`config.mk`:
```
export PLATFORM = ihp-sg13g2
export DESIGN_NAME = axis_block_detector
export DESIGN_NICKNAME = d
export VERILOG_FILES = /design/src/rtl/axis_block_detector_pkg.sv /design/src/rtl/axis_block_chan.sv /design/src/rtl/axis_block_detector.sv
export SDC_FILE = /design/constraint.sdc
export NUM_CORES = 1
export LEC_CHECK = 0
export BUFFER_PORTS_ARGS = -buffer_cell sg13g2_buf_2
export CELL_PAD_IN_SITES_DETAIL_PLACEMENT = 1
export CELL_PAD_IN_SITES_GLOBAL_PLACEMENT = 2
export CORE_UTILIZATION = 40
export CTS_BUF_LIST = sg13g2_buf_8
export DETAILED_ROUTE_END_ITERATION = 16
export PLACE_DENSITY_LB_ADDON = 0.1
export SETUP_SLACK_MARGIN = 0.1
export SKIP_CTS_REPAIR_TIMING = 1
export SYNTH_ARGS = -nofsm -noshare
export SYNTH_HDL_FRONTEND = slang
export SYNTH_HIERARCHICAL = 1
export SYNTH_SLANG_ARGS = --single-unit
```
`constraint.sdc`:
```
create_clock -name clock -period 4.79 [get_ports clock]
set_input_delay 0.7185 -clock clock [delete_from_list [all_inputs] [get_ports clock]]
set_output_delay 0.7185 -clock clock [all_outputs]
set_load 0.05 [all_outputs]
```
`src/rtl/axis_block_detector_pkg.sv`:
```
// Shared types for the AXI-Stream block detector: the per-channel FSM state, the run
// counter width and the value at which the run counter saturates.
package axis_block_detector_pkg;

  typedef enum logic [1:0] {
    ST_IDLE    = 2'd0,
    ST_COUNT   = 2'd1,
    ST_BLOCKED = 2'd2
  } chan_state_e;

  localparam int CNT_W = 16;
  localparam logic [CNT_W-1:0] CNT_SAT = {CNT_W{1'b1}};

  function automatic logic [CNT_W-1:0] sat_inc(input logic [CNT_W-1:0] v);
    return (v == CNT_SAT) ? v : v + CNT_W'(1);
  endfunction

endpackage

```
`src/rtl/axis_block_chan.sv`:
```
// Per-channel stall tracker: IDLE/COUNT/BLOCKED FSM with a saturating 16-bit run counter.
// blocked is the decode of registered state; blocked_nxt is the next-state view for the top.
module axis_block_chan
  import axis_block_detector_pkg::*;
#(
  parameter int STALL_THRESH = 16,
  parameter bit IS_RD        = 1'b0
) (
  input  logic             clock,
  input  logic             reset,
  input  logic             en,
  input  logic             tvalid,
  input  logic             tready,
  output logic             blocked,
  output logic             blocked_nxt,
  output logic [CNT_W-1:0] cnt
);

  localparam logic [CNT_W-1:0] THRESH_C = CNT_W'(STALL_THRESH);

  chan_state_e      state_q, state_d;
  logic [CNT_W-1:0] cnt_q, cnt_d;
  logic             stall;

  // A reader stalls when it is ready but starved; a writer stalls when it offers but is refused.
  assign stall = IS_RD ? (tready & ~tvalid) : (tvalid & ~tready);

  always_comb begin
    state_d = state_q;
    cnt_d   = cnt_q;
    if (!en) begin
      state_d = ST_IDLE;
      cnt_d   = '0;
    end else begin
      case (state_q)
        ST_IDLE: begin
          if (stall) begin
            cnt_d   = CNT_W'(1);
            state_d = (THRESH_C == CNT_W'(1)) ? ST_BLOCKED : ST_COUNT;
          end else begin
            cnt_d = '0;
          end
        end
        ST_COUNT: begin
          if (stall) begin
            cnt_d   = cnt_q + CNT_W'(1);
            state_d = (cnt_d == THRESH_C) ? ST_BLOCKED : ST_COUNT;
          end else begin
            state_d = ST_IDLE;
            cnt_d   = '0;
          end
        end
        ST_BLOCKED: begin
          if (stall) begin
            cnt_d = sat_inc(cnt_q);
          end else begin
            state_d = ST_IDLE;
            cnt_d   = '0;
          end
        end
        default: begin
          state_d = ST_IDLE;
          cnt_d   = '0;
        end
      endcase
    end
  end

  always_ff @(posedge clock) begin
    if (reset) begin
      state_q <= ST_IDLE;
      cnt_q   <= '0;
    end else begin
      state_q <= state_d;
      cnt_q   <= cnt_d;
    end
  end

  assign blocked     = (state_q == ST_BLOCKED);
  assign blocked_nxt = (state_d == ST_BLOCKED);
  assign cnt         = cnt_q;

endmodule

```
`src/rtl/axis_block_detector.sv`:
```
// Flags AXI-Stream channels stalled for STALL_THRESH cycles; keeps a sticky first-block record
// and the longest stall run seen. Passive monitor: observes handshakes, never drives backpressure.
module axis_block_detector
  import axis_block_detector_pkg::*;
#(
  parameter int                NUM_CH       = 4,
  parameter int                STALL_THRESH = 16,
  parameter logic [NUM_CH-1:0] RD_MASK      = NUM_CH'(1),
  localparam int               CH_W         = (NUM_CH > 1) ? $clog2(NUM_CH) : 1
) (
  input  logic              clock,
  input  logic              reset,
  input  logic              en,
  input  logic              clear,
  input  logic [NUM_CH-1:0] ch_tvalid,
  input  logic [NUM_CH-1:0] ch_tready,
  output logic [NUM_CH-1:0] axis_block_sigs,
  output logic              block_any,
  output logic              first_block_vld,
  output logic [CH_W-1:0]   first_block_ch,
  output logic [CNT_W-1:0]  stall_max
);

  logic [NUM_CH-1:0] blk;
  logic [NUM_CH-1:0] blk_nxt;
  logic [CNT_W-1:0]  cnt [NUM_CH];

  for (genvar i = 0; i < NUM_CH; i++) begin : g_ch
    axis_block_chan #(
      .STALL_THRESH(STALL_THRESH),
      .IS_RD       (RD_MASK[i])
    ) u_chan (
      .clock      (clock),
      .reset      (reset),
      .en         (en),
      .tvalid     (ch_tvalid[i]),
      .tready     (ch_tready[i]),
      .blocked    (blk[i]),
      .blocked_nxt(blk_nxt[i]),
      .cnt        (cnt[i])
    );
  end

  logic              block_any_q, block_any_d;
  logic              first_vld_q, first_vld_d;
  logic [CH_W-1:0]   first_ch_q, first_ch_d;
  logic [CNT_W-1:0]  stall_max_q, stall_max_d;
  logic [NUM_CH-1:0] enter;
  logic              entry_any;
  logic [CH_W-1:0]   entry_ch;
  logic [CNT_W-1:0]  cnt_max;

  always_comb begin
    enter     = blk_nxt & ~blk;
    entry_any = |enter;
    entry_ch  = '0;
    // Walk downward so the lowest entering index is the one left standing.
    for (int i = NUM_CH - 1; i >= 0; i--) begin
      if (enter[i]) entry_ch = CH_W'(i);
    end
    cnt_max = '0;
    for (int i = 0; i < NUM_CH; i++) begin
      if (cnt[i] > cnt_max) cnt_max = cnt[i];
    end
  end

  always_comb begin
    block_any_d = |blk_nxt;
    first_vld_d = first_vld_q;
    first_ch_d  = first_ch_q;
    stall_max_d = (cnt_max > stall_max_q) ? cnt_max : stall_max_q;
    if (clear) begin
      first_vld_d = 1'b0;
      first_ch_d  = '0;
      stall_max_d = '0;
    end
    // A block entry on the clearing edge wins over the clear.
    if (entry_any && (!first_vld_q || clear)) begin
      first_vld_d = 1'b1;
      first_ch_d  = entry_ch;
    end
    if (clear && entry_any) stall_max_d = cnt_max;
  end

  always_ff @(posedge clock) begin
    if (reset) begin
      block_any_q <= 1'b0;
      first_vld_q <= 1'b0;
      first_ch_q  <= '0;
      stall_max_q <= '0;
    end else begin
      block_any_q <= block_any_d;
      first_vld_q <= first_vld_d;
      first_ch_q  <= first_ch_d;
      stall_max_q <= stall_max_d;
    end
  end

  assign axis_block_sigs = blk;
  assign block_any       = block_any_q;
  assign first_block_vld = first_vld_q;
  assign first_block_ch  = first_ch_q;
  assign stall_max       = stall_max_q;

endmodule

```
* After elaboration in Yosys (flattened, before gate mapping)
Cells that the tools add are included.
** Cells by class
- Bitwise logic cells :: 11
- Equal/unequal tests :: 24
- Magnitude comparators :: 5
- $add $sub $neg :: 4
- Reduce and logical (&&, ||, !) cells :: 13
- Muxes and demuxes :: 59
** Operators by type and width (number)
- $mux W16 :: 19
- $pmux W16 S3 :: 4
- $add A16 B1 Y16 const B :: 4
- $eq A16 B16 Y1 const B :: 4
- $eq A16 B5 Y1 const B :: 4
- $gt A16 B16 Y1 :: 4
- $mux W2 :: 26
- $pmux W2 S3 :: 4
- $eq A2 B2 Y1 const B :: 8
- $gt A16 B1 Y1 const B :: 1
- $ne A3 B3 Y1 const B :: 4
- $eq A2 B1 Y1 const B :: 4
- $logic_not A2 Y1 :: 4
- $reduce_or A4 Y1 :: 2
- $mux W1 :: 6
- $not A1 Y1 :: 5
- $and A1 B1 Y1 :: 4
- $and A4 B4 Y4 :: 1
- $not A4 Y4 :: 1
- $reduce_bool A3 Y1 :: 1
- $logic_and A1 B1 Y1 :: 2
- $reduce_bool A2 Y1 :: 1
- $reduce_or A2 Y1 :: 1
- $logic_not A1 Y1 :: 1
- $logic_or A1 B1 Y1 :: 1
** Word-level totals
- Input port bits :: 12
- Word-level logic and storage cells :: 128
- Output and inout port bits :: 24
- Bits in registers :: 92

* Longest topological paths before layout
Gate-level depths: netlist (run 1).
- Depth in word-level cells :: 13
- Gate-level depth with buffers :: 35
- Gate-level depth less buffers :: 23

* Cells and area by module
The synthesis (run 1) kept the hierarchy.
** By module, submodules not included
- axis_block_detector :: area each 9279.6 um2, sequential area each 979.8 um2, cells an instance 829, times used 1
- axis_block_chan :: area each 1901.5 um2, sequential area each 881.8 um2, cells an instance 119, times used 4

* Worst setup path before layout (run 1)
OpenSTA, ideal clock, no wires.
- Kind :: register to register
- Start point :: register g_ch[1].u_chan.cnt_q[14]
- End point :: register stall_max_q[15] (netlist: stall_max[15])
- Setup time :: 0.120 ns
- Stages on the path, launching flop included :: 33
- Data arrival time :: 4.037 ns
- Required time :: 4.670 ns
- Setup slack :: 0.633 ns
- Cells stage by stage :: dfrbpq_1 > buf_8 > xor2_1 > nor4_2 > nand2_2 > a221oi_1 > a221oi_1 > buf_4 > a21o_1 > buf_4 > a221oi_1 > mux2_1 > a221oi_1 > or2_1 > buf_2 > buf_2 > a21oi_1 > or4_1 > nor4_1 > and2_1 > a221oi_1 > a21o_1 > buf_2 > buf_2 > o21ai_1 > nand4_1 > or3_1 > or4_1 > buf_4 > nor2_2 > buf_8 > nor4_1 > a21o_1
** On the way
- Longest elaborated chain between the ends :: 11
- Elaborated cells between the ends (all ways) :: 21
- Those cells by class :: add/sub: 1; order compare: 4; eq/ne: 2; mux: 10; bitwise: 1; reduce/logical: 3
** RTL lines
- from (decl) :: line axis_block_chan.sv:22 : logic [CNT_W-1:0] cnt_q, cnt_d;
- from (signal assigned) :: line axis_block_chan.sv:75 : cnt_q <= cnt_d;
- parallel branches: the longest is 11 deep, another holds $gt A16 B16 Y1
- to (signal assigned) :: line axis_block_detector.sv:95 : stall_max_q <= stall_max_d;
- to (decl) :: line axis_block_detector.sv:47 : logic [CNT_W-1:0] stall_max_q, stall_max_d;
Parallel ways; which one is timed is not known. The select of a mux whose other input is x is not followed.
A chain may end at the register's enable or synchronous reset.

* Worst setup path after layout (run 1)
- Start point :: register g_ch[1].u_chan.cnt_q[13]
- End point :: register stall_max_q[8] (netlist: stall_max[8])
Same word-level chain as after synthesis.

==> results of run 1 <==
per-stage QoR:
stage | instances | power, uW | util [%] | hold slack (ns) | setup WS, ns
after floorplan | 1392 | 1250 | - | 0.289 | 0.633
after global placement | 1476 | 1290 | 43.3 | 0.318 | 0.0190
after detailed placement | 1476 | 1290 | 43.3 | 0.316 | -0.0186
after CTS | 1497 | 1780 | 44.3 | 0.335 | -0.0649
after global routing | 1564 | 1920 | 46.7 | 0.338 | -0.120
final | 1564 | 1850 | 46.7 | 0.322 | 0.117
cell usage after synthesis, types with 15 or more instances:
cell type        instances  share of area [%]
sg13g2_nand2_1         125                5.4
sg13g2_o21ai_1         124                6.7
sg13g2_nor2_1          109                4.7
sg13g2_a21oi_1          95                5.1
sg13g2_dfrbpq_1         92                 27
sg13g2_inv_1            88                2.8
sg13g2_nand3_1          53                2.8
sg13g2_nand4_1          52                3.4
sg13g2_xnor2_1          43                3.7
sg13g2_nor3_1           41                2.2
sg13g2_buf_1            40                1.7
sg13g2_xor2_1           40                3.4
sg13g2_mux2_1           38                4.1
sg13g2_a221oi_1         35                3.0
sg13g2_nor4_1           35                2.3
sg13g2_a22oi_1          28                1.8
sg13g2_nand2b_1         28                1.5
sg13g2_buf_2            26                1.4
sg13g2_and4_1           25                2.1
sg13g2_a21o_1           24                1.8
sg13g2_and2_1           24                1.3
sg13g2_or4_1            22                1.9
sg13g2_buf_4            18                1.5
sg13g2_buf_8            17                2.4
sg13g2_or2_1            15               0.81
power by group through the flow:
| stage | sequential (uW) | clock [uW] | combinational (uW) |
|---|---|---|---|
| finish | 1050 | 487 | 315 |
| CTS | 1050 | 496 | 233 |
| floorplan | 1060 | 0 | 185 |
| global placement | 1060 | 0 | 230 |
| detailed placement | 1060 | 0 | 232 |
| global route | 1050 | 527 | 338 |
worst paths after layout:
kind         slack, ns                                   end                                  from  depth (start not counted)
max               0.12             stall_max[8]$_SDFFE_PP0P_   g_ch[1].u_chan/cnt[13]$_SDFFE_PP0P_                         32
min               0.32  g_ch[2].u_chan/state_q[0]$_SDFF_PP0_  g_ch[2].u_chan/state_q[1]$_SDFF_PP0_                          1
max reg2reg       0.12             stall_max[8]$_SDFFE_PP0P_   g_ch[1].u_chan/cnt[13]$_SDFFE_PP0P_                         32
min reg2reg       0.32  g_ch[2].u_chan/state_q[0]$_SDFF_PP0_  g_ch[2].u_chan/state_q[1]$_SDFF_PP0_                          1
cell type report:
type,count,share of cell area (%)
multi-input cells,1018,56.4
flip-flops and latches,92,23.6
repair buffers,253,11.8
tie cells,92,3.48
inverters,88,2.51
clock buffers,17,2.09
clock inverters,4,0.113
worst max-delay path: cells and delay by family (launching register included):
family / cells / cell delay (ns)
compound gates: 8 / 1.09
xor+xnor: 1 / 0.13
buf+inv: 10 / 1.14
flops: 1 / 0.24
simple gates: 13 / 1.94
logic make-up (layout without fill, tap and decap cells):
kind of cell    after synthesis  count (layout)  share of synthesized area (%)
compound gates              309             309                           18.6
flops                        92              92                           26.7
mux                          39              39                           4.20
buf+inv                     190             362                           10.1
simple gates                587             587                           33.0
other cells                   5              92                          0.215
xor+xnor                     83              83                           7.13
state kept, by name, summed over array words and instances (netlist names):
signal               count
block_any                1
first_block_ch           2
first_block_vld          1
g_ch.u_chan/cnt         64
g_ch.u_chan/state_q      8
stall_max               16
routing by layer:
layer | global-route usage, % | vias up | share of wire (%)
Metal1 | - | 5127 | -
Metal2 | 24.2 | 4741 | 49
Metal3 | 18.6 | 202 | 49
Metal4 | 0.0604 | 8 | 2.4
Metal5 | 0.0120 | - | 0.074
==> results.md, run 1 <==
| Item | Reported |
|---|---|
| Run status | complete, but fails checks |
| Violations in the final reports | max-fanout violations |
| Slew at the pin closest to its max-slew limit | 0.388 ns |
| Min-delay worst type | reg2reg |
| Sum of Metal4 wire segment lengths after detailed routing | 1.13 mm |
| Post-synth top flop | sg13g2_dfrbpq_1 |
| P per Cell Area | 96.5 nW/um2 |
| Total detailed-routing wirelength | 47.4 mm |
| Commonest non-fill, non-tap cell in the layout | sg13g2_buf_1 |
| Sum of Metal3 wire segment lengths after detailed routing | 23.0 mm |
| Cell at the slowest stage of the critical path | sg13g2_a221oi_1 |
| Maximum ir drop on the vdd rail | 1.12 mV |
| Count of yosys warnings during synthesis | 7 |
| Global-route wire length before repair | 70.8 mm |
| CTS H-Tree Depth | 4 |
| Synth Instances | 1305 |
| Worst relative slew slack | 84.5% |
| Area enclosed by the die boundary | 57800 um2 |
| Setup CP Type | reg2reg |
| Cell area after layout | 19200 um2 |
| Period Utilization, post-route | 97.6% |
| Switching power as a share of total power | 21.9% |
| Final weighted congestion of routability-driven global placement | 0.488 |
| Category of the worst setup path launch point | register |
| Final clock skew | 0.0196 ns |
| Metal2 wire length | 23.2 mm |
| Final setup TNS | 0 ns |
| Half-perimeter wire length after placement | 37.9 mm |
| Layout cell share with drive strength beyond 1 | 10.9% |
| Area of the core | 41100 um2 |
| Number of antenna violations at the first check in global routing | 0 |
| Max-slew violation count | 0 |
| Die width | 240 um |
| Highest cell delay on the worst timing path | 0.25 ns |
| Number of I/O pins | 36 |
| # nets final | 1574 |
| Avg Cell Area, Syn | 12.9 um2 |
| Max-cap violations | 0 |
| Switch Pwr | 406 uW |
| Via count of the first global-routing pass | 10200 |
| Inserted Diodes | 0 |
| Clock tree from TritonCTS | built |
| Post-DR vias/cell | 6.44 |
| Final hold vios | 0 |
| Count of filler cells inserted in the layout | 3075 |
| Maximum clock frequency | 0.214 GHz |
| Arr. time, crit path | 4.79 ns |
| Part of the total power dissipated in sequential elements | 56.7% |
| Insertion delay to the later sink of the worst-skew pair | 0.25 ns |
| Flip-flop and latch count after synthesis | 92 |
| DR vias | 10100 |
| Average routed wire per standard cell | 30.3 um |
| RSZ-0062 raised after global routing | yes |
| Kind of capture point of the worst setup path | register |
| Leakage power | 1.29 uW |
| Relative area change from synthesis to final layout | 13.7% |
| Sequential Area | 4530 um2 |
| Register area share after synthesis | 26.7% |
| CTS Sinks | 92 |
| Clock buffer count from CTS | 17 |
| DRC marker count from the first detailed-route iteration | 574 |
| Pins over their fanout limit | 1 |
| Post-route minimum period | 4.67 ns |
| Total congestion overflow after global routing | 0 |
| Total cell area at the placement stage | 17800 um2 |
| Top library cells by usage in the layout, fill and taps aside | 168 x sg13g2_buf_1, 124 x sg13g2_o21ai_1, 123 x sg13g2_nand2_1, 105 x sg13g2_nor2_1, 92 x sg13g2_tiehi |
| Detailed-router iteration count before antenna repair | 5 |
| Netlist cell types | 38 |
| Part of the total power dissipated in combinational logic | 17.0% |
| Clock-pin slew of the registers on the worst-case setup and hold paths | 0.03 ns |
| Maximum fanout along the worst path | 8 |
| Cell Rows | 53 |
| Tap cells | 0 |
| Clock network fraction of design power | 26.3% |
| Remaining DRCs | 0 |
| Internal power consumption | 1450 uW |
| Y dimension of the die | 240 um |
| Number of setup violations in the final report | 0 |
| Cell chosen for the clock root | sg13g2_buf_8 |
| Number of buffers added on ports | 35 |
| Initial Utilization | 41.1% |
| Maximum number of pins on one net before global-route repair | 17 |
| Synthesized cell area | 16900 um2 |
| Gr usage total | 10.6% |
| CP Data Required Time | 4.90 ns |
| Clock tree buffer depth | 2 |
| Area used by multi-input combinational logic | 10800 um2 |
| Number of nets with antenna violations after routing | 0 |
Power figures use the tool's default switching activity.
==> run 2, diff against run 1 <==
--- a/config.mk
+++ b/config.mk
@@ -8,6 +8,7 @@
 export BUFFER_PORTS_ARGS = -buffer_cell sg13g2_buf_2
 export CELL_PAD_IN_SITES_DETAIL_PLACEMENT = 1
 export CELL_PAD_IN_SITES_GLOBAL_PLACEMENT = 2
+export CORE_ASPECT_RATIO = 2
 export CORE_UTILIZATION = 40
 export CTS_BUF_LIST = sg13g2_buf_8
 export DETAILED_ROUTE_END_ITERATION = 16
==> run 2 against run 1 <==
  * First-iteration DRC count is 56% higher
  * Critical path type unchanged
  * Highest routed layer is now Metal4
  * Final area rose by 3.0%
  * Combinational power up 5%
  * Critical endpoint is now stall_max[1]$_SDFFE_PP0P_
  * The run still ends with max-fanout violations unresolved
==> results.md, run 2 (synthesized netlist as in run 1, its figures left out) <==
| Item | Reported |
|---|---|
| Pins over their fanout limit | 1 |
| Count of filler cells inserted in the layout | 3186 |
| Commonest non-fill, non-tap cell in the layout | sg13g2_buf_1 |
| Area enclosed by the die boundary | 58700 um2 |
| Kind of capture point of the worst setup path | register |
| Setup CP Type | reg2reg |
| Metal2 wire length | 32.0 mm |
| Setup slack of the worst register-to-register path | 0.02 ns |
| Final weighted congestion of routability-driven global placement | 0.484 |
| Worst setup timing slack at the placement stage | 0.0134 ns |
| DR vias | 10900 |
| Global-route wire length before repair | 76.8 mm |
| Sum of Metal4 wire segment lengths after detailed routing | 4.82 mm |
| Worst relative slew slack | 81.6% |
| Top library cells by usage in the layout, fill and taps aside | 232 x sg13g2_buf_1, 124 x sg13g2_o21ai_1, 123 x sg13g2_nand2_1, 108 x sg13g2_nor2_1 |
| Maximum clock frequency | 0.210 GHz |
| Terminus of the critical flop-to-flop path | stall_max[1]$_SDFFE_PP0P_ |
| Destination of the critical timing path | stall_max[1]$_SDFFE_PP0P_ |
| Number of antenna violations at the first check in global routing | 0 |
| Final hold vios | 0 |
| Cell chosen for the clock root | sg13g2_buf_8 |
| Average routed wire per standard cell | 31.7 um |
| Clock-pin slew of the registers on the worst-case setup and hold paths | 0.04 ns |
| CTS H-Tree Depth | 4 |
| Number of buffers added on ports | 35 |
| Total congestion overflow after global routing | 0 |
| Half-perimeter wire length after placement | 43.5 mm |
| Min-delay worst type | reg2reg |
| Remaining DRCs | 0 |
| RSZ-0062 raised after global routing | yes |
| Maximum ir drop on the vdd rail | 2.18 mV |
| Insertion delay to the later sink of the worst-skew pair | 0.24 ns |
| CTS Sinks | 92 |
| Cell at the slowest stage of the critical path | sg13g2_or4_1 |
| Arr. time, crit path | 4.89 ns |
| Detailed-router iteration count before antenna repair | 5 |
| Number of nets with antenna violations after routing | 0 |
| Final setup TNS | 0 ns |
| Layout cell share with drive strength beyond 1 | 9.88% |
| Relative area change from synthesis to final layout | 17.1% |
| Cell Rows | 76 |
| Run status | complete, but fails checks |
| Violations in the final reports | max-fanout violations |
| Maximum fanout along the worst path | 6 |
| Slew at the pin closest to its max-slew limit | 0.462 ns |
| # nets final | 1650 |
| Leakage power | 1.28 uW |
| Largest register FFs | 64 |
| Final clock skew | 0.0110 ns |
| Y dimension of the die | 326 um |
| Total detailed-routing wirelength | 52.0 mm |
| Sum of Metal3 wire segment lengths after detailed routing | 15.1 mm |
| Area of the core | 41600 um2 |
| Category of the worst setup path launch point | register |
| Initial Utilization | 40.5% |
| DRC marker count from the first detailed-route iteration | 894 |
| Tap cells | 0 |
| Clock tree from TritonCTS | built |
| Highest cell delay on the worst timing path | 0.30 ns |
| P per Cell Area | 94.2 nW/um2 |
| Gr usage total | 11.8% |
| Period Utilization, post-route | 99.6% |
| Max-slew violation count | 0 |
| Post-layout worst setup margin | 0.0186 ns |
| Clock tree buffer depth | 2 |
| Post-DR vias/cell | 6.67 |
| Number of cells traversed by the worst hold path | 1 |
| CP Data Required Time | 4.91 ns |
| Post-route minimum period | 4.77 ns |
| Cell depth of the worst flop-to-flop path | 31 |
| Clock buffer count from CTS | 17 |
| Via count of the first global-routing pass | 10100 |
| Start point of the critical path | g_ch[0].u_chan/cnt[11]$_SDFFE_PP0P_ |
| Number of I/O pins | 36 |
| Max-cap violations | 0 |
| Maximum number of pins on one net before global-route repair | 17 |
| Number of setup violations in the final report | 0 |
| Launch point of the worst reg-to-reg path | g_ch[0].u_chan/cnt[11]$_SDFFE_PP0P_ |
| Die width | 180 um |
==> run 2: cell count changes in the layout (fill, tap and decap cells not counted), sizes merged <==
cell       delta
buf          +76
antennanp     +1
==> run 2: area by class of cell <==
type / count / area, um2 / share of cell area, %
tie cells: 92 / 668 / 3.38
repair buffers: 329 / 2920 / 14.8
clock inverters: 4 / 21.8 / 0.110
clock buffers: 17 / 401 / 2.03
multi-input cells: 1018 / 10800 / 54.4
diodes: 1 / 5.44 / 0.0275
inverters: 88 / 479 / 2.42
flip-flops and latches: 92 / 4510 / 22.8
==> run 2: worst min-delay path by stage <==
stage                                    startpoint                              endpoint  slack [ns]
2_1_floorplan  g_ch[0].u_chan/state_q[1]$_SDFF_PP0_  g_ch[0].u_chan/state_q[0]$_SDFF_PP0_        0.29
3_3_place_gp   g_ch[2].u_chan/state_q[1]$_SDFF_PP0_  g_ch[2].u_chan/state_q[0]$_SDFF_PP0_        0.32
5_1_grt        g_ch[3].u_chan/state_q[1]$_SDFF_PP0_  g_ch[3].u_chan/state_q[0]$_SDFF_PP0_        0.35
6_report       g_ch[3].u_chan/state_q[1]$_SDFF_PP0_  g_ch[3].u_chan/state_q[0]$_SDFF_PP0_        0.34
4_1_cts        g_ch[3].u_chan/state_q[1]$_SDFF_PP0_  g_ch[3].u_chan/state_q[0]$_SDFF_PP0_        0.34
3_5_place_dp   g_ch[3].u_chan/state_q[1]$_SDFF_PP0_  g_ch[3].u_chan/state_q[0]$_SDFF_PP0_        0.32
==> run 2: per-stage QoR <==
step                total power [uW]  hold slack (ns)  std cells  instance area (um2)  utilization, %
floorplan                       1250            0.289       1392                17500               -
finish                          1860            0.337       1641                19800            47.5
detailed placement              1350            0.325       1586                18800            45.1
CTS                             1840            0.336       1607                19200            46.1
global placement                1350            0.319       1586                18800            45.1
global route                    1930            0.350       1640                19800            47.5
==> run 2: worst max-delay path: cells and delay by family (launching register included) <==
family	cells	cell delay (ns)
AOI/OAI and AO/OA	11	1.51
buffers and inverters	9	1.06
DFF	1	0.21
and+or+nand+nor	10	1.75
xor gates and xnor gates	1	0.12
==> run 2: per-layer routing <==
| layer | up-vias | global-route usage (%) | part of all wire [%] |
|---|---|---|---|
| Metal3 | 440 | 11.6 | 29 |
| Metal2 | 5215 | 36.9 | 62 |
| Metal4 | 0 | 1.80 | 9.3 |
| Metal5 | - | 0 | 0 |
| Metal1 | 5286 | - | - |
==> run 2: power by group <==
part           internal (uW)  total, uW  switching, uW
registers               1050       1050           5.23
logic                    145        330            184
clock network            261        483            220
==> run 3, diff against run 2 <==
--- a/config.mk
+++ b/config.mk
@@ -8,7 +8,7 @@
 export BUFFER_PORTS_ARGS = -buffer_cell sg13g2_buf_2
 export CELL_PAD_IN_SITES_DETAIL_PLACEMENT = 1
 export CELL_PAD_IN_SITES_GLOBAL_PLACEMENT = 2
-export CORE_ASPECT_RATIO = 2
+export CORE_ASPECT_RATIO = 0.9
 export CORE_UTILIZATION = 40
 export CTS_BUF_LIST = sg13g2_buf_8
 export DETAILED_ROUTE_END_ITERATION = 16
==> run 3 against run 2 <==
  * The flow still finishes with violations (max-fanout violations)
  * Combinational power down 1%
  * Clock skew up 0.0015 ns
  * Final cell count down 2.7%
  * Sequential power is essentially flat
  * Total power grew 0.62%
  * First-iteration DRC count fell by 43%
  * Critical path type unchanged
  * Largest cell class unchanged
==> results.md, run 3 (synthesized netlist as in run 1, its figures left out) <==
| Item | Reported |
|---|---|
| Arr. time, crit path | 4.90 ns |
| # nets final | 1607 |
| Number of setup violations in the final report | 0 |
| Half-perimeter wire length after placement | 37.8 mm |
| Number of I/O pins | 36 |
| Cell area after layout | 19500 um2 |
| Average routed wire per standard cell | 30.0 um |
| Number of cells in the finished layout apart from fillers | 1597 |
| Via count of the first global-routing pass | 10400 |
| Post-layout total power | 1870 uW |
| Commonest non-fill, non-tap cell in the layout | sg13g2_buf_1 |
| Maximum ir drop on the vdd rail | 1.28 mV |
| Top library cells by usage in the layout, fill and taps aside | 192 x sg13g2_buf_1, 124 x sg13g2_o21ai_1, 122 x sg13g2_nand2_1, 107 x sg13g2_nor2_1, 92 x sg13g2_tiehi |
| Inserted Diodes | 0 |
| Final worst hold slack | 0.318 ns |
| Detailed-router iteration count before antenna repair | 4 |
| Leakage power | 1.31 uW |
| Number of nets with antenna violations after routing | 0 |
| Final weighted congestion of routability-driven global placement | 0.484 |
| Clock buffer count from CTS | 17 |
| Pins over their fanout limit | 1 |
| Part of the total power dissipated in combinational logic | 17.4% |
| Slew at the pin closest to its max-slew limit | 0.345 ns |
| Tap cells | 0 |
| Clock tree buffer depth | 2 |
| Category of the worst setup path launch point | register |
| Sum of Metal3 wire segment lengths after detailed routing | 24.0 mm |
| Sum of Metal4 wire segment lengths after detailed routing | 977 um |
| Area enclosed by the die boundary | 57800 um2 |
| Cell chosen for the clock root | sg13g2_buf_8 |
| Layout cell share with drive strength beyond 1 | 11.6% |
| Insertion delay to the later sink of the worst-skew pair | 0.25 ns |
| Highest cell delay on the worst timing path | 0.26 ns |
| Relative area change from synthesis to final layout | 15.4% |
| Placed Cells | 1481 |
| Remaining DRCs | 0 |
| Die width | 252 um |
| P per Cell Area | 96.2 nW/um2 |
| CTS Sinks | 92 |
| Switching power as a share of total power | 22.3% |
| Final hold vios | 0 |
| Final clock skew | 0.0125 ns |
| Most frequent CP cell | sg13g2_a221oi_1 |
| Count of filler cells inserted in the layout | 3107 |
| CP Data Required Time | 4.92 ns |
| Max-cap violations | 0 |
| Post-route minimum period | 4.77 ns |
| Global-route wire length before repair | 71.6 mm |
| Area of the core | 41600 um2 |
| Max-slew violation count | 0 |
| Period Utilization, post-route | 99.6% |
| Maximum fanout along the worst path | 8 |
| Sequential Area | 4530 um2 |
| RSZ-0062 raised after global routing | yes |
| Total congestion overflow after global routing | 0 |
| Violations in the final reports | max-fanout violations |
| Cell at the slowest stage of the critical path | sg13g2_or4_1 |
| Area used by multi-input combinational logic | 10800 um2 |
| Min-delay worst type | reg2reg |
| Total detailed-routing wirelength | 47.9 mm |
| Initial Utilization | 40.6% |
| Maximum clock frequency | 0.210 GHz |
| Largest register FFs | 64 |
| Kind of capture point of the worst setup path | register |
| Part of the total power dissipated in sequential elements | 56.1% |
| Cell Rows | 51 |
| Post-DR vias/cell | 6.39 |
| Clock-pin slew of the registers on the worst-case setup and hold paths | 0.04 ns |
| Metal2 wire length | 22.9 mm |
| Setup CP Type | reg2reg |
| DRC marker count from the first detailed-route iteration | 513 |
| Gr usage total | 10.7% |
| Final setup TNS | 0 ns |
| CTS H-Tree Depth | 4 |
| DR vias | 10200 |
| Number of buffers added on ports | 35 |
| Internal power consumption | 1460 uW |
| Y dimension of the die | 230 um |
| Total cell area at the placement stage | 17900 um2 |
| Clock tree from TritonCTS | built |
| Maximum number of pins on one net before global-route repair | 17 |
| Clock network fraction of design power | 26.5% |
| Worst relative slew slack | 86.2% |
| Switch Pwr | 418 uW |
| Number of antenna violations at the first check in global routing | 0 |
| Run status | complete, but fails checks |
[run 3: critical path, delay by kind of cell (launching register included)]
family                    cells  cell delay, ns
and+or+nand+nor              11            1.72
AOI/OAI and AO/OA             8            1.24
buffers and inverters         8            0.88
muxes                         3            0.47
DFF                           1            0.24
xor gates and xnor gates      1            0.13
[run 3: metrics by stage]
stage / setup slack [ns] / utilization [%]
5_1_grt: -0.224 / 46.8
2_1_floorplan: 0.633 / -
3_5_place_dp: -0.0861 / 42.9
3_3_place_gp: -0.0315 / 42.9
6_report: 0.0206 / 46.8
4_1_cts: -0.128 / 43.9
[run 3: final timing paths]
check | startpoint | cells past startpoint | end | slack [ns]
setup reg to reg | g_ch[0].u_chan/cnt[6]$_SDFFE_PP0P_ | 31 | stall_max[5]$_SDFFE_PP0P_ | 0.02
hold reg to reg | g_ch[3].u_chan/state_q[1]$_SDFF_PP0_ | 1 | g_ch[3].u_chan/state_q[0]$_SDFF_PP0_ | 0.32
setup / recovery | g_ch[0].u_chan/cnt[6]$_SDFFE_PP0P_ | 31 | stall_max[5]$_SDFFE_PP0P_ | 0.02
hold / removal | g_ch[3].u_chan/state_q[1]$_SDFF_PP0_ | 1 | g_ch[3].u_chan/state_q[0]$_SDFF_PP0_ | 0.32
[run 3: final cells by class]
type / instances / share of cell area (%)
Clock buffer: 17 / 2.06
Clock inverter: 4 / 0.112
Tie cell: 92 / 3.43
Multi-Input combinational cell: 1018 / 55.5
Sequential cell: 92 / 23.3
Timing Repair Buffer: 286 / 13.2
Inverter: 88 / 2.48
[run 3: per-layer routing]
| layer | GRT usage (%) | share of wire, % | vias to the layer above |
|---|---|---|---|
| Metal5 | 0 | 0.11 | - |
| Metal4 | 0.219 | 2.0 | 4 |
| Metal3 | 19.9 | 50 | 173 |
| Metal2 | 23.1 | 48 | 4822 |
| Metal1 | - | - | 5208 |
[run 3: power by group through the flow]
stage          combinational [uW]  clock [uW]  sequential [uW]
2_1_floorplan                 185           0             1060
3_3_place_gp                  238           0             1060
3_5_place_dp                  241           0             1060
4_1_cts                       241         508             1050
5_1_grt                       350         538             1050
6_report                      326         498             1050
